This run uses the ASAP7 PDK with modified .lib files. The gates' delay, capacitance and power values were changed, so the results differ from those of the original ASAP7. The other PDK files (.lef, .gds, wire RC) are unchanged.

## src/rtl/qdr2p_pkg.sv

```systemverilog
// Shared constants and slot encoding for the QDR II+ burst-of-4 scheduler.
package qdr2p_pkg;

  localparam int unsigned QDR_BEAT_W  = 36;
  localparam int unsigned QDR_BURST   = 4;
  localparam int unsigned QDR_BWS_W   = 4;
  localparam int unsigned QDR_BURST_W = QDR_BEAT_W * QDR_BURST;

  localparam logic [QDR_BWS_W-1:0] QDR_BWS_IDLE = '1;

  typedef enum logic {
    SLOT_RD = 1'b0,
    SLOT_WR = 1'b1
  } slot_e;

endpackage

```

## src/rtl/qdr2p_rd_capture.sv

```systemverilog
// Tracks issued reads through the fixed PHY latency and reassembles the
// four returned beats into one response word.
module qdr2p_rd_capture #(
  parameter int unsigned DATA_W = 36,
  parameter int unsigned RD_LAT = 8
) (
  input  logic                clk,
  input  logic                rst_n,
  input  logic                rd_issue,
  input  logic [DATA_W-1:0]   q_rise,
  input  logic [DATA_W-1:0]   q_fall,
  output logic                rsp_valid,
  output logic [4*DATA_W-1:0] rsp_data
);

  logic [RD_LAT+1:0]   issue_sr;
  logic [2*DATA_W-1:0] lo_beats;

  // Beats 2/3 go straight into the response word so valid lands at t+3+RD_LAT.
  always_ff @(posedge clk) begin
    if (!rst_n) begin
      issue_sr  <= '0;
      lo_beats  <= '0;
      rsp_valid <= 1'b0;
      rsp_data  <= '0;
    end else begin
      issue_sr  <= {issue_sr[RD_LAT:0], rd_issue};
      if (issue_sr[RD_LAT])
        lo_beats <= {q_fall, q_rise};
      rsp_valid <= issue_sr[RD_LAT+1];
      if (issue_sr[RD_LAT+1])
        rsp_data <= {q_fall, q_rise, lo_beats};
    end
  end

endmodule

```

## src/rtl/qdr2p_b4_sched.sv

```systemverilog
// QDR II+ B4 command scheduler: alternating read/write address slots, write
// beat serializer with byte strobes, and read response reassembly.
module qdr2p_b4_sched
  import qdr2p_pkg::*;
#(
  parameter int unsigned ADDR_W = 18,
  parameter int unsigned DATA_W = QDR_BEAT_W,
  parameter int unsigned RD_LAT = 8
) (
  input  logic                              clk,
  input  logic                              rst_n,
  input  logic                              cal_done,
  input  logic                              rd_req_valid,
  output logic                              rd_req_ready,
  input  logic [ADDR_W-1:0]                 rd_req_addr,
  input  logic                              wr_req_valid,
  output logic                              wr_req_ready,
  input  logic [ADDR_W-1:0]                 wr_req_addr,
  input  logic [4*DATA_W-1:0]               wr_req_data,
  input  logic [QDR_BURST*QDR_BWS_W-1:0]    wr_req_bw_n,
  output logic                              rd_rsp_valid,
  output logic [4*DATA_W-1:0]               rd_rsp_data,
  output logic                              qdr_rps_n,
  output logic                              qdr_wps_n,
  output logic [ADDR_W-1:0]                 qdr_sa,
  output logic [DATA_W-1:0]                 qdr_d_rise,
  output logic [DATA_W-1:0]                 qdr_d_fall,
  output logic [QDR_BWS_W-1:0]              qdr_bws_rise_n,
  output logic [QDR_BWS_W-1:0]              qdr_bws_fall_n,
  input  logic [DATA_W-1:0]                 qdr_q_rise,
  input  logic [DATA_W-1:0]                 qdr_q_fall
);

  slot_e ph, ph_next;
  logic  rd_fire, wr_fire;

  logic [4*DATA_W-1:0]               wr_buf;
  logic [QDR_BURST*QDR_BWS_W-1:0]    wr_bw_buf;
  logic                              wr_pend;
  logic [2*DATA_W-1:0]               wr_hi;
  logic [2*QDR_BWS_W-1:0]            wr_hi_bw;
  logic                              wr_hi_pend;

  always_comb begin
    ph_next = SLOT_RD;
    if (cal_done)
      ph_next = (ph == SLOT_RD) ? SLOT_WR : SLOT_RD;
  end

  always_ff @(posedge clk) begin
    if (!rst_n) ph <= SLOT_RD;
    else        ph <= ph_next;
  end

  assign rd_req_ready = rst_n && cal_done && (ph == SLOT_RD);
  assign wr_req_ready = rst_n && cal_done && (ph == SLOT_WR);
  assign rd_fire      = rd_req_valid && rd_req_ready;
  assign wr_fire      = wr_req_valid && wr_req_ready;

  // wr_buf takes the next write while wr_hi still holds beats 2/3 of the
  // previous one, so back-to-back writes stream without a data-bus gap.
  always_ff @(posedge clk) begin
    if (!rst_n) begin
      qdr_rps_n      <= 1'b1;
      qdr_wps_n      <= 1'b1;
      qdr_sa         <= '0;
      qdr_d_rise     <= '0;
      qdr_d_fall     <= '0;
      qdr_bws_rise_n <= QDR_BWS_IDLE;
      qdr_bws_fall_n <= QDR_BWS_IDLE;
      wr_buf         <= '0;
      wr_bw_buf      <= '1;
      wr_pend        <= 1'b0;
      wr_hi          <= '0;
      wr_hi_bw       <= '1;
      wr_hi_pend     <= 1'b0;
    end else begin
      qdr_rps_n <= !rd_fire;
      qdr_wps_n <= !wr_fire;
      if (rd_fire)
        qdr_sa <= rd_req_addr;
      else if (wr_fire)
        qdr_sa <= wr_req_addr;

      wr_pend <= wr_fire;
      if (wr_fire) begin
        wr_buf    <= wr_req_data;
        wr_bw_buf <= wr_req_bw_n;
      end

      wr_hi_pend <= wr_pend;
      if (wr_pend) begin
        qdr_d_rise     <= wr_buf[DATA_W-1:0];
        qdr_d_fall     <= wr_buf[2*DATA_W-1:DATA_W];
        qdr_bws_rise_n <= wr_bw_buf[QDR_BWS_W-1:0];
        qdr_bws_fall_n <= wr_bw_buf[2*QDR_BWS_W-1:QDR_BWS_W];
        wr_hi          <= wr_buf[4*DATA_W-1:2*DATA_W];
        wr_hi_bw       <= wr_bw_buf[4*QDR_BWS_W-1:2*QDR_BWS_W];
      end else if (wr_hi_pend) begin
        qdr_d_rise     <= wr_hi[DATA_W-1:0];
        qdr_d_fall     <= wr_hi[2*DATA_W-1:DATA_W];
        qdr_bws_rise_n <= wr_hi_bw[QDR_BWS_W-1:0];
        qdr_bws_fall_n <= wr_hi_bw[2*QDR_BWS_W-1:QDR_BWS_W];
      end else begin
        qdr_d_rise     <= '0;
        qdr_d_fall     <= '0;
        qdr_bws_rise_n <= QDR_BWS_IDLE;
        qdr_bws_fall_n <= QDR_BWS_IDLE;
      end
    end
  end

  qdr2p_rd_capture #(
    .DATA_W (DATA_W),
    .RD_LAT (RD_LAT)
  ) u_rd_capture (
    .clk       (clk),
    .rst_n     (rst_n),
    .rd_issue  (rd_fire),
    .q_rise    (qdr_q_rise),
    .q_fall    (qdr_q_fall),
    .rsp_valid (rd_rsp_valid),
    .rsp_data  (rd_rsp_data)
  );

endmodule

```

## config.mk

```make
export PLATFORM = asap7
export DESIGN_NAME = qdr2p_b4_sched
export DESIGN_NICKNAME = d
export VERILOG_FILES = /design/src/rtl/qdr2p_pkg.sv /design/src/rtl/qdr2p_rd_capture.sv /design/src/rtl/qdr2p_b4_sched.sv
export SDC_FILE = /design/constraint.sdc
export NUM_CORES = 1
export LEC_CHECK = 0
export BC_NLDM_LIB_FILES = /design/modified/asap7sc7p5t_AO_RVT_FF_nldm_211120.lib /design/modified/asap7sc7p5t_INVBUF_RVT_FF_nldm_220122.lib /design/modified/asap7sc7p5t_OA_RVT_FF_nldm_211120.lib /design/modified/asap7sc7p5t_SIMPLE_RVT_FF_nldm_211120.lib /design/modified/asap7sc7p5t_SEQ_RVT_FF_nldm_220123.lib
export CAP_MARGIN = 20
export CELL_PAD_IN_SITES_DETAIL_PLACEMENT = 1
export CELL_PAD_IN_SITES_GLOBAL_PLACEMENT = 1
export CORE_AREA = 1 1 38.1 19.8
export CORNER = BC
export DETAILED_ROUTE_END_ITERATION = 12
export DIE_AREA = 0 0 39.1 20.8
export DONT_BUFFER_PORTS = 1
export GPL_TIMING_DRIVEN = 0
export PLACE_DENSITY = 0.9
export RECOVER_POWER = 100
export SYNTH_ARGS = -nofsm -noshare
export SYNTH_HDL_FRONTEND = slang
export SYNTH_SLANG_ARGS = --single-unit
export TNS_END_PERCENT = 30
```

## constraint.sdc

```tcl
# times in ps, capacitances in fF
create_clock -name clk -period 690 [get_ports clk]
set_clock_uncertainty 5 [all_clocks]
set_input_delay 34.5 -clock clk [delete_from_list [all_inputs] [get_ports clk]]
set_output_delay 34.5 -clock clk [all_outputs]
set_load 0.5 [all_outputs]
```

## asap7_excerpts/config.mk

```make
# From asap7/config.mk (excerpt)
# The design's config.mk overrides what is set with ?=.
export DONT_USE_CELLS          = *x1p*_ASAP7* *xp*_ASAP7*
export DONT_USE_CELLS          += SDF* ICG*
export IO_PLACER_H             ?= M4
export IO_PLACER_V             ?= M5
export MIN_ROUTING_LAYER       ?= M2
export MIN_CLK_ROUTING_LAYER   ?= M4
export MAX_ROUTING_LAYER       ?= M7
```

## asap7_excerpts/tech.lef

```lef
# From asap7/lef/asap7_tech_1x_201209.lef (excerpt)
LAYER M1
  TYPE ROUTING ;
  DIRECTION VERTICAL ;
  PITCH 0.036 ;
  WIDTH 0.018 ;
END M1
LAYER M2
  TYPE ROUTING ;
  DIRECTION HORIZONTAL ;
  WIDTH 0.018 ;
  PITCH 0.045 0.036 ;
END M2
LAYER M3
  TYPE ROUTING ;
  DIRECTION VERTICAL ;
  PITCH 0.036 ;
  WIDTH 0.018 ;
END M3
LAYER M4
  TYPE ROUTING ;
  DIRECTION HORIZONTAL ;
  PITCH 0.048 ;
  WIDTH 0.024 ;
END M4
LAYER M5
  TYPE ROUTING ;
  DIRECTION VERTICAL ;
  PITCH 0.048 ;
  WIDTH 0.024 ;
END M5
LAYER M6
  TYPE ROUTING ;
  DIRECTION HORIZONTAL ;
  PITCH 0.064 ;
  WIDTH 0.032 ;
END M6
LAYER M7
  TYPE ROUTING ;
  DIRECTION VERTICAL ;
  PITCH 0.064 ;
  WIDTH 0.032 ;
  TYPE ROUTING ;
  DIRECTION VERTICAL ;
END M7
# From asap7/lef/asap7sc7p5t_28_R_1x_220121a.lef (excerpt)
SITE asap7sc7p5t
  CLASS CORE ;
  SIZE 0.054 BY 0.270 ;
END asap7sc7p5t
```

## asap7_excerpts/setRC.tcl

```tcl
# From asap7/setRC.tcl (excerpt)
# Resistance in kohm and capacitance in fF, per um of wire. Final timing uses extracted values instead.
set_layer_rc -layer M2 -resistance 4.62311E-02 -capacitance 1.84542E-01
set_layer_rc -layer M3 -resistance 3.63251E-02 -capacitance 1.53955E-01
set_layer_rc -layer M4 -resistance 2.03083E-02 -capacitance 1.89434E-01
set_layer_rc -layer M5 -resistance 1.93005E-02 -capacitance 1.71593E-01
set_layer_rc -layer M6 -resistance 1.18619E-02 -capacitance 1.76146E-01
set_layer_rc -layer M7 -resistance 1.25311E-02 -capacitance 1.47030E-01
set_wire_rc -signal -resistance 3.23151E-02 -capacitance 1.73323E-01
set_wire_rc -clock -resistance 5.13971E-02 -capacitance 1.44549E-01
```

## asap7_excerpts/modified/cells.lib

```liberty
/* Modified .lib (not the original ASAP7 values) */
/* Excerpt of the modified library that the flow read. It holds, for a selection of cell families,
   the type with the most instances after synthesis of the first run. Some cells of the worst setup
   path after synthesis of the first run are included. Delay tables are given for some arcs of that
   path, cut to the rows and columns near its slews and loads. Of an arc's conditions, only those
   that set its delay on the path are kept. Further tables are examples, with their first few index
   points only. Units and nominal conditions, the same in each file, are given once. Other cells,
   attributes and tables are omitted. */
/* /design/modified/asap7sc7p5t_AO_RVT_FF_nldm_211120.lib (modified) */
library (asap7sc7p5t_AO_RVT_FF_nldm_211120) {
  delay_model : table_lookup;
  capacitive_load_unit (1,ff);
  leakage_power_unit : "1pW";
  time_unit : "1ps";
  voltage_unit : "1V";
  nom_voltage : 0.77;
  lu_table_template (delay_template_7x7_x1) {
    variable_1 : input_net_transition;
    variable_2 : total_output_net_capacitance;
  }
  cell (AO21x1_ASAP7_75t_R) {
    area : 0.08748;
    leakage_power () {
      value : 50.8494;
    }
    pin (Y) {
      direction : output;
      function : "(A1 * A2) + (B)";
    }
    pin (A1) {
      direction : input;
      capacitance : 0.471206;
      rise_capacitance : 0.471206;
      fall_capacitance : 0.464814;
    }
    pin (A2) {
      direction : input;
      capacitance : 0.481971;
      rise_capacitance : 0.481971;
      fall_capacitance : 0.481841;
    }
    pin (B) {
      direction : input;
      capacitance : 0.482192;
      rise_capacitance : 0.476382;
      fall_capacitance : 0.482192;
    }
  }
  cell (AO31x2_ASAP7_75t_R) {
    area : 0.23328;
    pin (Y) {
      direction : output;
      function : "(A1 * A2 * A3) + (B)";
      timing () {
        related_pin : "B";
        timing_sense : positive_unate;
        timing_type : combinational;
        when : "(A1 * A2 * !A3)";
        cell_rise (delay_template_7x7_x1) {
          index_1 ("10, 20, 40");
          index_2 ("1.44, 2.88");
          values ( \
            "18.1605, 20.8533", \
            "20.9883, 23.7368", \
            "25.6748, 28.5119" \
          );
        }
      }
    }
    pin (A1) {
      direction : input;
      capacitance : 0.939824;
      rise_capacitance : 0.927382;
      fall_capacitance : 0.939824;
    }
    pin (A2) {
      direction : input;
      capacitance : 0.879829;
      rise_capacitance : 0.879829;
      fall_capacitance : 0.878583;
    }
    pin (A3) {
      direction : input;
      capacitance : 0.872176;
      rise_capacitance : 0.872176;
      fall_capacitance : 0.870983;
    }
    pin (B) {
      direction : input;
      capacitance : 0.756938;
      rise_capacitance : 0.756938;
      fall_capacitance : 0.75642;
    }
  }
}
/* /design/modified/asap7sc7p5t_INVBUF_RVT_FF_nldm_220122.lib (modified) */
library (asap7sc7p5t_INVBUF_RVT_FF_nldm_211120) {
  lu_table_template (delay_template_7x7_x1) {
    variable_1 : input_net_transition;
    variable_2 : total_output_net_capacitance;
  }
  power_lut_template (power_template_7x7_x1) {
    variable_1 : input_transition_time;
    variable_2 : total_output_net_capacitance;
  }
  cell (BUFx2_ASAP7_75t_R) {
    area : 0.0729;
    leakage_power () {
      value : 48.708;
    }
    pin (Y) {
      direction : output;
      function : "A";
      internal_power () {
        related_pin : "A";
        rise_power (power_template_7x7_x1) {
          index_1 ("5, 10, 20");
          index_2 ("1.44, 2.88");
          values ( \
            "0.162221, 0.169624", \
            "0.157365, 0.163812", \
            "0.153243, 0.157746" \
          );
        }
      }
    }
    pin (A) {
      direction : input;
      capacitance : 0.577042;
      rise_capacitance : 0.577042;
      fall_capacitance : 0.576706;
    }
  }
  cell (BUFx6f_ASAP7_75t_R) {
    area : 0.1458;
    pin (Y) {
      direction : output;
      function : "A";
      timing () {
        related_pin : "A";
        timing_sense : positive_unate;
        timing_type : combinational;
        cell_rise (delay_template_7x7_x1) {
          index_1 ("10, 20, 40, 80");
          index_2 ("2.88, 5.76, 11.52");
          values ( \
            "14.1583, 16.0343, 19.2666", \
            "16.9723, 18.8701, 22.1164", \
            "20.8276, 22.7785, 26.1062", \
            "25.8274, 27.8941, 31.3329" \
          );
        }
      }
    }
    pin (A) {
      direction : input;
      capacitance : 1.33316;
      rise_capacitance : 1.33316;
      fall_capacitance : 1.32962;
    }
  }
  cell (INVx1_ASAP7_75t_R) {
    area : 0.04374;
    leakage_power () {
      value : 24.7883;
    }
    pin (Y) {
      direction : output;
      function : "!A";
      timing () {
        related_pin : "A";
        timing_sense : negative_unate;
        timing_type : combinational;
        cell_rise (delay_template_7x7_x1) {
          index_1 ("5, 10, 20");
          index_2 ("0.72, 1.44, 2.88");
          values ( \
            "5.86879, 8.10032, 12.47", \
            "7.5389, 10.0005, 14.3505", \
            "9.90243, 13.1722, 18.3247" \
          );
        }
      }
    }
    pin (A) {
      direction : input;
      capacitance : 0.608507;
      rise_capacitance : 0.608473;
      fall_capacitance : 0.608507;
    }
  }
}
/* /design/modified/asap7sc7p5t_OA_RVT_FF_nldm_211120.lib (modified) */
library (asap7sc7p5t_OA_RVT_FF_nldm_211120) {
  lu_table_template (delay_template_7x7_x1) {
    variable_1 : input_net_transition;
    variable_2 : total_output_net_capacitance;
  }
  power_lut_template (power_template_7x7_x1) {
    variable_1 : input_transition_time;
    variable_2 : total_output_net_capacitance;
  }
  cell (OA211x2_ASAP7_75t_R) {
    area : 0.11664;
    leakage_power () {
      value : 54.935;
    }
    pin (Y) {
      direction : output;
      function : "(A1 * B * C) + (A2 * B * C)";
      timing () {
        related_pin : "A2";
        timing_sense : positive_unate;
        timing_type : combinational;
        cell_rise (delay_template_7x7_x1) {
          index_1 ("5, 10, 20");
          index_2 ("1.44, 2.88, 5.76");
          values ( \
            "31.7706, 36.6512, 44.6608", \
            "33.7897, 38.5958, 46.6245", \
            "38.5481, 43.3217, 51.2939" \
          );
        }
      }
      internal_power () {
        related_pin : "C";
        when : "(!A1 * A2 * B)";
        rise_power (power_template_7x7_x1) {
          index_1 ("5, 10");
          index_2 ("1.44, 2.88");
          values ( \
            "0.181403, 0.186145", \
            "0.179721, 0.184303" \
          );
        }
      }
    }
    pin (A1) {
      direction : input;
      capacitance : 0.384228;
      rise_capacitance : 0.381014;
      fall_capacitance : 0.384228;
    }
    pin (A2) {
      direction : input;
      capacitance : 0.404997;
      rise_capacitance : 0.404748;
      fall_capacitance : 0.404997;
    }
    pin (B) {
      direction : input;
      capacitance : 0.310282;
      rise_capacitance : 0.310282;
      fall_capacitance : 0.305507;
    }
    pin (C) {
      direction : input;
      capacitance : 0.317555;
      rise_capacitance : 0.317555;
      fall_capacitance : 0.311791;
    }
  }
}
/* /design/modified/asap7sc7p5t_SIMPLE_RVT_FF_nldm_211120.lib (modified) */
library (asap7sc7p5t_SIMPLE_RVT_FF_nldm_250407) {
  lu_table_template (delay_template_7x7) {
    variable_1 : input_net_transition;
    variable_2 : total_output_net_capacitance;
  }
  cell (AND4x1_ASAP7_75t_R) {
    area : 0.10206;
    cell_leakage_power : 60.849;
    leakage_power () {
      value : 60.849;
    }
    pin (Y) {
      direction : output;
      function : "(A * B * C * D)";
      timing () {
        related_pin : "A";
        timing_sense : positive_unate;
        timing_type : combinational;
        cell_rise (delay_template_7x7) {
          index_1 ("10, 20");
          index_2 ("0.72, 1.44");
          values ( \
            "24.836, 28.3834", \
            "28.0232, 31.5544" \
          );
        }
      }
    }
    pin (A) {
      direction : input;
      capacitance : 0.499768;
      rise_capacitance : 0.498855;
      fall_capacitance : 0.499768;
    }
    pin (B) {
      direction : input;
      capacitance : 0.466533;
      rise_capacitance : 0.466533;
      fall_capacitance : 0.45852;
    }
    pin (C) {
      direction : input;
      capacitance : 0.465204;
      rise_capacitance : 0.465204;
      fall_capacitance : 0.45648;
    }
    pin (D) {
      direction : input;
      capacitance : 0.478843;
      rise_capacitance : 0.478843;
      fall_capacitance : 0.469564;
    }
  }
  cell (NAND2x1_ASAP7_75t_R) {
    area : 0.08748;
    cell_leakage_power : 54.0369;
    leakage_power () {
      value : 54.0369;
    }
    pin (Y) {
      direction : output;
      function : "(!A) + (!B)";
      timing () {
        related_pin : "A";
        timing_sense : negative_unate;
        timing_type : combinational;
        cell_rise (delay_template_7x7) {
          index_1 ("5, 10, 20");
          index_2 ("0.72, 1.44, 2.88");
          values ( \
            "9.69368, 12.1965, 17.0616", \
            "11.7425, 14.2603, 19.1585", \
            "15.3679, 18.3636, 23.455" \
          );
        }
      }
    }
    pin (A) {
      direction : input;
      capacitance : 0.820025;
      rise_capacitance : 0.820025;
      fall_capacitance : 0.794436;
    }
    pin (B) {
      direction : input;
      capacitance : 0.821218;
      rise_capacitance : 0.819994;
      fall_capacitance : 0.821218;
    }
  }
  cell (NOR2x1_ASAP7_75t_R) {
    area : 0.08748;
    cell_leakage_power : 32.5698;
    leakage_power () {
      value : 32.5698;
    }
    pin (Y) {
      direction : output;
      function : "(!A * !B)";
      timing () {
        related_pin : "A";
        timing_sense : negative_unate;
        timing_type : combinational;
        cell_rise (delay_template_7x7) {
          index_1 ("5, 10, 20");
          index_2 ("0.72, 1.44, 2.88");
          values ( \
            "6.86443, 8.7756, 12.5136", \
            "8.09743, 10.0696, 13.8263", \
            "9.68593, 12.0373, 16.2116" \
          );
        }
      }
    }
    pin (A) {
      direction : input;
      capacitance : 0.860658;
      rise_capacitance : 0.831673;
      fall_capacitance : 0.860658;
    }
    pin (B) {
      direction : input;
      capacitance : 0.87231;
      rise_capacitance : 0.87231;
      fall_capacitance : 0.870762;
    }
  }
  cell (OR2x2_ASAP7_75t_R) {
    area : 0.08748;
    cell_leakage_power : 69.4194;
    leakage_power () {
      value : 69.4194;
    }
    pin (Y) {
      direction : output;
      function : "(A) + (B)";
      timing () {
        related_pin : "A";
        timing_sense : positive_unate;
        timing_type : combinational;
        cell_rise (delay_template_7x7) {
          index_1 ("5, 10");
          index_2 ("1.44, 2.88");
          values ( \
            "20.997, 24.4593", \
            "23.2913, 26.7446" \
          );
        }
      }
    }
    pin (A) {
      direction : input;
      capacitance : 0.476519;
      rise_capacitance : 0.466054;
      fall_capacitance : 0.476519;
    }
    pin (B) {
      direction : input;
      capacitance : 0.474795;
      rise_capacitance : 0.474795;
      fall_capacitance : 0.474321;
    }
  }
}
/* /design/modified/asap7sc7p5t_SEQ_RVT_FF_nldm_220123.lib (modified) */
library (asap7sc7p5t_SEQ_RVT_FF_nldm_220123) {
  lu_table_template (delay_template_7x7) {
    variable_1 : input_net_transition;
    variable_2 : total_output_net_capacitance;
  }
  power_lut_template (passive_power_template_7x1) {
    variable_1 : input_transition_time;
  }
  cell (DFFHQNx1_ASAP7_75t_R) {
    area : 0.2916;
    leakage_power () {
      value : 119.051;
    }
    pin (QN) {
      direction : output;
      function : "IQN";
      timing () {
        related_pin : "CLK";
        timing_sense : non_unate;
        timing_type : rising_edge;
        cell_rise (delay_template_7x7) {
          index_1 ("5, 10");
          index_2 ("1.44, 2.88");
          values ( \
            "48.9538, 56.1434", \
            "50.9775, 58.1753" \
          );
        }
      }
    }
    pin (CLK) {
      direction : input;
      capacitance : 0.375847;
      rise_capacitance : 0.372563;
      fall_capacitance : 0.375847;
      internal_power () {
        when : "(!D * !QN)";
        fall_power (passive_power_template_7x1) {
          index_1 ("5, 10, 20");
          values ( \
            "0.481759, 0.47787, 0.474409" \
          );
        }
      }
    }
    pin (D) {
      direction : input;
      capacitance : 0.447372;
      rise_capacitance : 0.447372;
      fall_capacitance : 0.445864;
    }
    ff (IQN,IQNN) {
      clocked_on : "CLK";
      next_state : "!D";
    }
  }
}
```

# results with the modified .lib
---- Word level (Yosys, flattened, before mapping) ----
Cells that the tools add are included.
Widths: inputs -> output; s select.
storage, ports and cells
  register bits ........................... 570
  input port bits ......................... 273
operators by class
  multiplexer cells ....................... 11
  bitwise gates (word level) .............. 1
  reductions and logical operators ........ 9
operators with widths
  cell               number
  $mux 36            4
  $mux 18            2
  $mux 4             4
  $logic_and 1x1->1  5
  $logic_not 1->1    2
  $reduce_and 2->1   1
  $reduce_bool 2->1  1
  $mux 1             1
  $not 1->1          1

---- Longest topological paths before layout ----
Gate-level depths: netlist of the first run.
  depth after elaboration ................. 5
  mapped depth ............................ 8

---- Modules after synthesis ----
Synthesis of the first run repeated with hierarchy kept, for this count alone.
unflattened totals
  cell total of the unflattened synthesis .. 2,921
  area, all modules ....................... 368.539 um^2
by module, submodules not included
  module            instances  cells each  area each (um^2)
  qdr2p_b4_sched    1          1,737       223.438
  qdr2p_rd_capture  1          1,184       145.100

---- Worst setup path after synthesis of the first run ----
No wires, ideal clock.
  kind .................................... flip-flop to flip-flop
  start ................................... reg ph
  end ..................................... reg qdr_sa[11]
  setup time .............................. 19.7 ps
  arrival time ............................ 198.6 ps
  slack ................................... 466.7 ps
  stages on the path, launching flop included .. 8
  path buffers ............................ 4
  period minus slack after synthesis ...... 223.3 ps
  path through ............................ DFFHQNx1 BUFx6f AND4x1 BUFx6f AO31x2 BUFx6f OA211x2 BUFx3
between the ends
  longest elaborated chain between the ends .. 4
ends and longest elaborated chain
  item                                          RTL line              RTL
  start, declared                               qdr2p_b4_sched.sv:34  slot_e ph, ph_next;
  start signal, assigned                        qdr2p_b4_sched.sv:52  else ph <= ph_next;
  $not 1->1                                     qdr2p_b4_sched.sv:55  assign rd_req_ready = rst_n && cal_done && (ph == SLOT_RD);
  $logic_and 1x1->1                             qdr2p_b4_sched.sv:55
  $logic_and 1x1->1                             qdr2p_b4_sched.sv:57  assign rd_fire = rd_req_valid && rd_req_ready;
  $mux 18 or $reduce_bool 2->1 (tied branches)  --
  end signal, assigned                          qdr2p_b4_sched.sv:81  qdr_sa <= rd_req_addr;
  end signal, assigned                          qdr2p_b4_sched.sv:83  qdr_sa <= wr_req_addr;
  end, declared                                 qdr2p_b4_sched.sv:25  output logic [ADDR_W-1:0] qdr_sa,
Several ways; a longest one is shown, not always the timed one.
A chain may end at the register's enable or synchronous reset.

---- Worst setup path after layout of the first run ----
  start ................................... reg ph
  end ..................................... reg wr_buf[86]
between the ends
  longest elaborated chain between the ends .. 2
ends and longest elaborated chain
  item                  RTL line              RTL
  $logic_and 1x1->1     qdr2p_b4_sched.sv:56  assign wr_req_ready = rst_n && cal_done && (ph == SLOT_WR);
  $logic_and 1x1->1     qdr2p_b4_sched.sv:58  assign wr_fire = wr_req_valid && wr_req_ready;
  end signal, assigned  qdr2p_b4_sched.sv:87  wr_buf <= wr_req_data;
  end, declared         qdr2p_b4_sched.sv:37  logic [4*DATA_W-1:0] wr_buf;
No other way between the ends.

---- The excerpt's cells in the synthesized netlist of the first run ----
cells by type
  cell              number  total area (um^2)
  DFFHQNx1          570     166.212
  BUFx2             500     36.450
  INVx1             413     18.065
  NAND2x1           327     28.606
  OA211x2           303     35.342
  AO21x1            157     13.734
  AND4x1            150     15.309
  NOR2x1            80      6.998
  OR2x2             70      6.124
  BUFx6f            5       0.729
  AO31x2            1       0.233
  other types (15)  331     33.957
  all cells         2,907   361.759

---- Cell delays on the worst setup path before layout of the first run ----
No wires, ideal clock.
launch
  kind .................................... flip-flop to flip-flop
  clock arrival at the launching flip-flop .. 0.0 ps
arcs
  cell      pins       edges         input slew (ps)  fanout  output load (fF)  cell delay (ps)  output arrival (ps)
  DFFHQNx1  CLK -> QN  rise -> rise  0.0              2       1.94              49.4             49.4
  BUFx6f    A -> Y     rise -> rise  26.9             10      5.47              20.0             69.5
  AND4x1    A -> Y     rise -> rise  10.5             1       1.33              28.0             97.5
  BUFx6f    A -> Y     rise -> rise  17.3             8       8.19              19.5             116.9
  AO31x2    B -> Y     rise -> rise  13.1             4       2.55              21.1             138.0
  BUFx6f    A -> Y     rise -> rise  12.6             10      4.05              15.7             153.7
  OA211x2   A2 -> Y    rise -> rise  8.4              1       0.69              30.6             184.3
  BUFx3     A -> Y     rise -> rise  13.4             1       0.45              14.3             198.6
end of the path
  arrival time ............................ 198.6 ps
  data required time ...................... 665.3 ps
  slack ................................... 466.7 ps

# results with the modified .lib
==> results of run 1 <==
[per-stage QoR]
stage / std cells / cell area [um^2] / power [mW] / hold WS, ps
finish: 4026 / 442.1 / 1.670 / 4.055
global route: 4026 / 442.1 / 1.695 / -0.6274
CTS: 3751 / 422.9 / 1.615 / -27.42
detailed placement: 3080 / 366.8 / 0.9597 / 31.05
global placement: 3080 / 366.8 / 0.9564 / 30.97
floorplan: 2907 / 361.8 / 0.9378 / 28.93
[logic make-up (layout without fill, tap and decap cells)]
group,count (synthesis),after routing,synth area share
compound gates,580,580,0.1767
buf+inv,949,1895,0.1609
flops,570,570,0.4595
simple gates,808,808,0.2029
[report_power, final]
part           total, mW  internal (mW)  switching [mW]
logic              0.167         0.0696          0.0971
registers          0.838          0.831         0.00727
clock network      0.666          0.284           0.382
total               1.67           1.18           0.486
[per-layer routing]
layer | routed length (um) | track usage | share of wire | vias up
M4 | 1772 | 0.05296 | 0.13 | 822
M7 | 14 | 0 | 0.0010 | -
M5 | 1007 | 0.05889 | 0.073 | 17
M1 | - | - | - | 10970
M6 | 4 | 0 | 0.00029 | 8
M2 | 4266 | 0.3769 | 0.31 | 17140
M3 | 6737 | 0.3542 | 0.49 | 3134
[flip-flops by register name (all words and copies together), names as in the netlist]
name / cells
wr_hi_bw: 8
wr_hi_pend: 1
qdr_sa: 18
qdr_rps_n: 1
u_rd_capture.rsp_data: 144
qdr_d_rise: 36
wr_hi: 72
qdr_wps_n: 1
u_rd_capture.lo_beats: 72
qdr_bws_fall_n: 4
qdr_d_fall: 36
wr_buf: 144
wr_pend: 1
qdr_bws_rise_n: 4
ph: 1
wr_bw_buf: 16
u_rd_capture.rsp_valid: 1
u_rd_capture.issue_sr: 10
[final cells by class]
class                   count  area, um^2
flip-flops and latches    570       166.2
plain buffers             534       39.18
multi-input cells        1388       137.3
clock buffers              39       9.681
fillers                  5331       248.0
repair buffers            902       65.76
clock inverters             5      0.7290
inverters                 415       18.17
well taps                 173       5.045
[path summary, 6_finish.rpt]
kind	endpoint	slack (ps)	cells after the start
worst max-delay path	wr_buf[86]$_SDFFE_PN0P_	372	8
worst min-delay path	u_rd_capture.rsp_data[134]$_SDFFE_PN0P_	4	4
worst max register to register	wr_buf[86]$_SDFFE_PN0P_	372	8
worst min register to register	u_rd_capture.issue_sr[3]$_SDFF_PN0_	27	1
[critical path, stage by stage (launching register included)]
cell,delay [ps]
DFFHQNx1_ASAP7_75t_R,51
INVx1_ASAP7_75t_R,37
AND3x1_ASAP7_75t_R,33
BUFx2_ASAP7_75t_R,24
INVx1_ASAP7_75t_R,39
BUFx2_ASAP7_75t_R,46
BUFx2_ASAP7_75t_R,35
AO21x1_ASAP7_75t_R,21
BUFx2_ASAP7_75t_R,15
[cells in the final DEF, fill, tap and decap left out]
cell,synthesis,routed
BUFx16f_ASAP7_75t_R,0,22
BUFx12_ASAP7_75t_R,0,2
AO31x2_ASAP7_75t_R,1,1
OA31x2_ASAP7_75t_R,10,10
INVx8_ASAP7_75t_R,0,1
CKINVDCx5p33_ASAP7_75t_R,0,1
AOI21x1_ASAP7_75t_R,89,89
DFFHQNx1_ASAP7_75t_R,570,570
OR4x1_ASAP7_75t_R,29,29
AO21x2_ASAP7_75t_R,4,4
BUFx4f_ASAP7_75t_R,4,6
BUFx3_ASAP7_75t_R,24,4
INVx1_ASAP7_75t_R,413,414
BUFx24_ASAP7_75t_R,0,1
OA211x2_ASAP7_75t_R,303,303
AND4x1_ASAP7_75t_R,150,150
BUFx2_ASAP7_75t_R,500,1433
OR3x1_ASAP7_75t_R,70,70
AND2x4_ASAP7_75t_R,1,1
AO21x1_ASAP7_75t_R,157,157
BUFx5_ASAP7_75t_R,0,3
OA21x2_ASAP7_75t_R,16,16
OR2x2_ASAP7_75t_R,70,70
NAND2x2_ASAP7_75t_R,1,1
BUFx12f_ASAP7_75t_R,1,1
NOR2x1_ASAP7_75t_R,80,80
BUFx8_ASAP7_75t_R,0,3
AND3x1_ASAP7_75t_R,3,3
AND2x2_ASAP7_75t_R,77,77
INVx2_ASAP7_75t_R,1,1
INVx4_ASAP7_75t_R,1,3
NAND2x1_ASAP7_75t_R,327,327
==> results_dict.tcl, run 1 <==
set metrics [dict create \
    run_status "completed" \
    die_x_um 39.10 \
    remaining_drc_errors 0 \
    clock_latency_late_sink_ps 82 \
    timing.final.crit_share 0.4605 \
    ctsLongestPathBuffers 3 \
    post_synth.cell_area_avg_um2 0.1244 \
    drt_iter0_drc 818 \
    cts_num_sinks 570 \
    synth_ff_type "DFFHQNx1_ASAP7_75t_R" \
    ant_diodes 0 \
    area_delta_synth_final_pct 22.21 \
    final_core_utilization 0.6406 \
    post-synth-top-area-fraction 0.4595 \
    syn_nets 3180 \
    synth_cell_type_count 26 \
    crit_path_start "ph$_SDFF_PN0_" \
    clock_tree.htree_level_count 1 \
    hold_viol_final 0 \
    hold_fix_buffers_at_cts 627 \
    ys_warn_count 1 \
    synth_area_leaders "DFFHQNx1_ASAP7_75t_R (46%), BUFx2_ASAP7_75t_R (10%), OA211x2_ASAP7_75t_R (9.8%)" \
    final-max-slew-violation-count 0 \
    setup-violations-final 0 \
    synth-async-reset-ratio 0 \
    drt-pass1-iter-count 4 \
    gr-total-overflow 0 \
    worst_hold_startpoint "qdr_q_fall[26]" \
    irDropWorstVdd_mv 2.844 \
    dp_hpwl_um 8032 \
    first_global_vias 28280 \
    fin_setup_tns_ps 0 \
    synth_seq_area_share 0.4595 \
    synth_most_common_cell "DFFHQNx1_ASAP7_75t_R" \
    largest_net_degree_at_the_start_of_global_routing 32 \
    crit_path_max_fanout 10 \
    cts_root_buffer "BUFx8_ASAP7_75t_R" \
    design.die.area_um2 813.3 \
    antenna_left 0 \
    fp.dieH_um 20.80 \
    leakagePower_nw 200.8 \
    total_routed_wirelength_um 13800 \
    via_count 32090 \
    critical_path.reg2reg.startpoint "ph$_SDFF_PN0_" \
    power.density_cell_area_nw_per_um2 3778 \
    synthTopCellsByCount "DFFHQNx1_ASAP7_75t_R (570), BUFx2_ASAP7_75t_R (500), INVx1_ASAP7_75t_R (413), NAND2x1_ASAP7_75t_R (327), OA211x2_ASAP7_75t_R (303)" \
    fp.coreArea_um2 690.1 \
    cell_type_with_the_highest_aggregate_area_in_the_netlist "DFFHQNx1_ASAP7_75t_R" \
    setup_repair_after_global_routing_missed_its_margin "no" \
    worst_pin_slew_ps 91.43 \
    cts_resized 0 \
    mean_number_of_vias_per_cell 7.971 \
    grt_util_overall 0.1728 \
    critPathRequiredTime_ps 762 \
    final_period_minus_worst_setup_slack_ps 317.8 \
    critPathCaptureType "flip-flop" \
    post_route_cells_drive_above_1_share 0.5097 \
    io_pins 520 \
    avgRoutedWirePerCell_um 3.428 \
    mapped_area_um2 361.8 \
    layout_setup_ws_ps 372.2 \
    wire_length_of_the_first_global_routing_pass_um 17270 \
    tritoncts.num_buffers 24 \
    tritoncts "built" \
    io_buffers 0 \
    max_clock_freq_mhz 3147 \
    floorplan.initialDensity 0.5242 \
    global_placer_s_final_weighted_congestion 0.6083 \
    place_worst_setup_slack_ps 444.4 \
    postSynthRegisterBits 570 \
    post_synth_inst_count 2907 \
    placement_rows 69 \
    postCtsSetupRepairBufs 0 \
    start_kind "flip-flop" \
    max_slew_margin 0.7143 \
    worstSetupPathType "reg -> reg" \
    max_cap_viols 0 \
    path_class_of_the_lowest_slack_min_delay_path "in -> reg" \
    nets 4108 \
    worst-endpoint-arrival_ps 389 \
    worst_setup_hold_path_clk_slew_ps 20 \
]
(Power assumes the default switching activity.)
==> run 2, diff against run 1 <==
--- a/config.mk
+++ b/config.mk
@@ -5,17 +5,18 @@
 export SDC_FILE = /design/constraint.sdc
 export NUM_CORES = 1
 export LEC_CHECK = 0
+export ABC_AREA = 1
 export BC_NLDM_LIB_FILES = /design/modified/asap7sc7p5t_AO_RVT_FF_nldm_211120.lib /design/modified/asap7sc7p5t_INVBUF_RVT_FF_nldm_220122.lib /design/modified/asap7sc7p5t_OA_RVT_FF_nldm_211120.lib /design/modified/asap7sc7p5t_SIMPLE_RVT_FF_nldm_211120.lib /design/modified/asap7sc7p5t_SEQ_RVT_FF_nldm_220123.lib
 export CAP_MARGIN = 20
 export CELL_PAD_IN_SITES_DETAIL_PLACEMENT = 1
 export CELL_PAD_IN_SITES_GLOBAL_PLACEMENT = 1
-export CORE_AREA = 1 1 38.1 19.8
+export CORE_AREA = 1 1 36.6 19.1
 export CORNER = BC
 export DETAILED_ROUTE_END_ITERATION = 12
-export DIE_AREA = 0 0 39.1 20.8
+export DIE_AREA = 0 0 37.6 20.1
 export DONT_BUFFER_PORTS = 1
 export GPL_TIMING_DRIVEN = 0
-export PLACE_DENSITY = 0.9
+export PLACE_DENSITY = 0.85
 export RECOVER_POWER = 100
 export SYNTH_ARGS = -nofsm -noshare
 export SYNTH_HDL_FRONTEND = slang
==> constraint.sdc (replaced) <==
# times in ps, capacitances in fF
create_clock -name clk -period 325 [get_ports clk]
set_clock_uncertainty 5 [all_clocks]
set_input_delay 16.25 -clock clk [delete_from_list [all_inputs] [get_ports clk]]
set_output_delay 16.25 -clock clk [all_outputs]
set_load 0.5 [all_outputs]
# results with the modified .lib
==> results_dict.tcl, run 2 <==
set metrics [dict create \
    global_placer_s_final_weighted_congestion 0.5967 \
    failed_checks "hold timing" \
    wire_length_of_the_first_global_routing_pass_um 13310 \
    total_routed_wirelength_um 11820 \
    fill_cells 4662 \
    synth_cell_type_count 24 \
    synthTopCellsByCount "DFFHQNx1_ASAP7_75t_R (570), INVx1_ASAP7_75t_R (529), BUFx2_ASAP7_75t_R (186), AOI21x1_ASAP7_75t_R (167), OA21x2_ASAP7_75t_R (160)" \
    hold_viol_final 240 \
    layout_setup_ws_ps 39.90 \
    irDropWorstVdd_mv 4.509 \
    post-synth-top-area-fraction 0.5296 \
    via_count 26880 \
    run_status "finished with violations" \
    mean_number_of_vias_per_cell 7.734 \
    tritoncts "built" \
    crit_buf_inv 6 \
    power.density_cell_area_nw_per_um2 8486 \
    cts_root_buffer "BUFx8_ASAP7_75t_R" \
    clock_tree.htree_level_count 1 \
    setup-violations-final 0 \
    post_synth.cell_area_avg_um2 0.1423 \
    setup_repair_after_global_routing_missed_its_margin "no" \
    fin_setup_tns_ps 0 \
    design.die.area_um2 755.8 \
    crit_path_max_fanout 10 \
    crit_family "buffers and inverters" \
    placement_rows 66 \
    ys_warn_count 1 \
    path_class_of_the_lowest_slack_min_delay_path "in -> reg" \
    dp_hpwl_um 6514 \
    avgRoutedWirePerCell_um 3.401 \
    worst_setup_hold_path_clk_slew_ps 27 \
    die_x_um 37.60 \
    cpPeakStageDelay_ps 67 \
    crit_chain "NOR3x2, BUFx2, BUFx2, BUFx2, AO22x2, BUFx2, BUFx2, BUFx2" \
    fp.dieH_um 20.10 \
    gr-total-overflow 0 \
    io_buffers 0 \
    max_slew_margin 0.7296 \
    first_global_vias 21730 \
    final_worst_hold_slack_ps -50.08 \
    max_cap_viols 0 \
    start_kind "flip-flop" \
    largest_net_degree_at_the_start_of_global_routing 34 \
    area_delta_synth_final_pct 28.98 \
    final_cell_mix "BUFx2_ASAP7_75t_R (1277), DFFHQNx1_ASAP7_75t_R (570), INVx1_ASAP7_75t_R (532), AOI21x1_ASAP7_75t_R (167), OA21x2_ASAP7_75t_R (160)" \
    worst_path_most_repeated_cell "BUFx2_ASAP7_75t_R" \
    postCtsSetupRepairBufs 0 \
    nets 3567 \
    synth_seq_area_share 0.5296 \
    timing.final.crit_share 0.8772 \
    grt_util_overall 0.1423 \
    post_synth_inst_count 2206 \
    fp.coreArea_um2 633.2 \
    cell_type_with_the_highest_aggregate_area_in_the_netlist "DFFHQNx1_ASAP7_75t_R" \
    worstSetupPathType "reg -> reg" \
    critPathRequiredTime_ps 392 \
    leakagePower_nw 166.5 \
    max_clock_freq_mhz 3507 \
    final_period_minus_worst_setup_slack_ps 285.1 \
    drt_iter0_drc 525 \
    worst-endpoint-arrival_ps 352 \
    remaining_drc_errors 0 \
    drt-pass1-iter-count 5 \
    critPathCaptureType "flip-flop" \
    syn_nets 2479 \
    place_worst_setup_slack_ps 86.08 \
    ant_diodes 0 \
    ctsLongestPathBuffers 3 \
    cts_num_sinks 570 \
    cts_resized 0 \
    synth_ff_type "DFFHQNx1_ASAP7_75t_R" \
    floorplan.initialDensity 0.4957 \
    io_pins 520 \
    postSynthRegisterBits 570 \
    top_regs "u_rd_capture.rsp_data (144), wr_buf (144)" \
    final-max-slew-violation-count 0 \
    final_core_utilization 0.6393 \
    antenna_left 0 \
    synth_most_common_cell "DFFHQNx1_ASAP7_75t_R" \
    synth-async-reset-ratio 0 \
    critical_path.slowest_cell "DFFHQNx1_ASAP7_75t_R" \
    mapped_area_um2 313.9 \
    clock_latency_late_sink_ps 84 \
    synth_area_leaders "DFFHQNx1_ASAP7_75t_R (53%), INVx1_ASAP7_75t_R (7.4%), AOI21x1_ASAP7_75t_R (6.2%)" \
    worst_pin_slew_ps 86.54 \
    tritoncts.num_buffers 23 \
    leading_cell_type_in_the_layout_fill_and_taps_excluded "BUFx2_ASAP7_75t_R" \
    post_route_cells_drive_above_1_share 0.4743 \
]
run 2: cell types whose count changed after synthesis, moves of 116 or more:
| cell | previous run | this run |
|---|---|---|
| AND4x1_ASAP7_75t_R | 150 | 0 |
| AO21x1_ASAP7_75t_R | 157 | 3 |
| AO22x1_ASAP7_75t_R | 0 | 116 |
| BUFx2_ASAP7_75t_R | 500 | 186 |
| INVx1_ASAP7_75t_R | 413 | 529 |
| NAND2x1_ASAP7_75t_R | 327 | 24 |
| OA211x2_ASAP7_75t_R | 303 | 0 |
| OA21x2_ASAP7_75t_R | 16 | 160 |
run 2: final timing paths:
kind                                                           from  slack (ps)  depth (start not counted)                             endpoint
worst max-delay path                                  ph$_SDFF_PN0_          40                          8              wr_buf[52]$_SDFFE_PN0P_
worst min-delay path                                rd_req_addr[17]         -50                          5              qdr_sa[17]$_SDFFE_PN0P_
worst max register to register                        ph$_SDFF_PN0_          40                          8              wr_buf[52]$_SDFFE_PN0P_
worst min register to register  u_rd_capture.issue_sr[7]$_SDFF_PN0_          36                          1  u_rd_capture.issue_sr[8]$_SDFF_PN0_
run 2: cell families (layout without fill, tap and decap cells):
| group | after synthesis | count (layout) | synth area share |
|---|---|---|---|
| buffers and inverters | 759 | 1863 | 0.1314 |
| and+or+nand+nor | 172 | 172 | 0.05523 |
| AOI/OAI and AO/OA | 705 | 705 | 0.2838 |
| DFF | 570 | 570 | 0.5296 |
run 2: what timing repair did:
action	CTS	global route
endpoints found under the hold margin	394	362
endpoints found under the setup margin	0	0
hold buffers	483	580
run 2: worst reg2reg max path, stage by stage, from the launching register on:
cell	delay, ps
DFFHQNx1_ASAP7_75t_R	67
NOR3x2_ASAP7_75t_R	19
BUFx2_ASAP7_75t_R	34
BUFx2_ASAP7_75t_R	37
BUFx2_ASAP7_75t_R	40
AO22x2_ASAP7_75t_R	29
BUFx2_ASAP7_75t_R	15
BUFx2_ASAP7_75t_R	15
BUFx2_ASAP7_75t_R	15
run 2: area by class of cell:
| type | count | area [um^2] | share of cell area |
|---|---|---|---|
| tap | 166 | 4.841 | 0.01196 |
| buffer | 227 | 17.25 | 0.04261 |
| timing repair buffer | 1063 | 77.49 | 0.1914 |
| sequential | 570 | 166.2 | 0.4106 |
| clock buffer | 36 | 9.083 | 0.02244 |
| inverter | 532 | 23.27 | 0.05748 |
| clock inverter | 5 | 0.6998 | 0.001729 |
| multi-input combinational | 877 | 106.0 | 0.2618 |
run 2: per-layer routing:
layer,wire [um],GRT usage
M2,3539,0.3055
M3,5912,0.2822
M4,1336,0.05025
M5,1007,0.05912
M6,24,0.002240
M7,0,0
run 2: metrics by stage:
stage / hold WS [ps] / power (mW) / cell area [um^2] / instances
2_1_floorplan: 8.520 / 1.950 / 313.9 / 2206
3_3_place_gp: 8.877 / 1.974 / 318.7 / 2372
3_5_place_dp: 9.099 / 1.979 / 318.7 / 2372
4_1_cts: -77.06 / 3.289 / 363.7 / 2896
5_1_grt: -56.90 / 3.493 / 404.8 / 3476
6_report: -50.08 / 3.435 / 404.8 / 3476
run 2: power breakdown:
part / total (mW) / switching [mW] / internal [mW]
clock network: 1.35 / 0.780 / 0.570
registers: 1.77 / 0.00963 / 1.76
logic: 0.318 / 0.176 / 0.143
total: 3.44 / 0.965 / 2.47
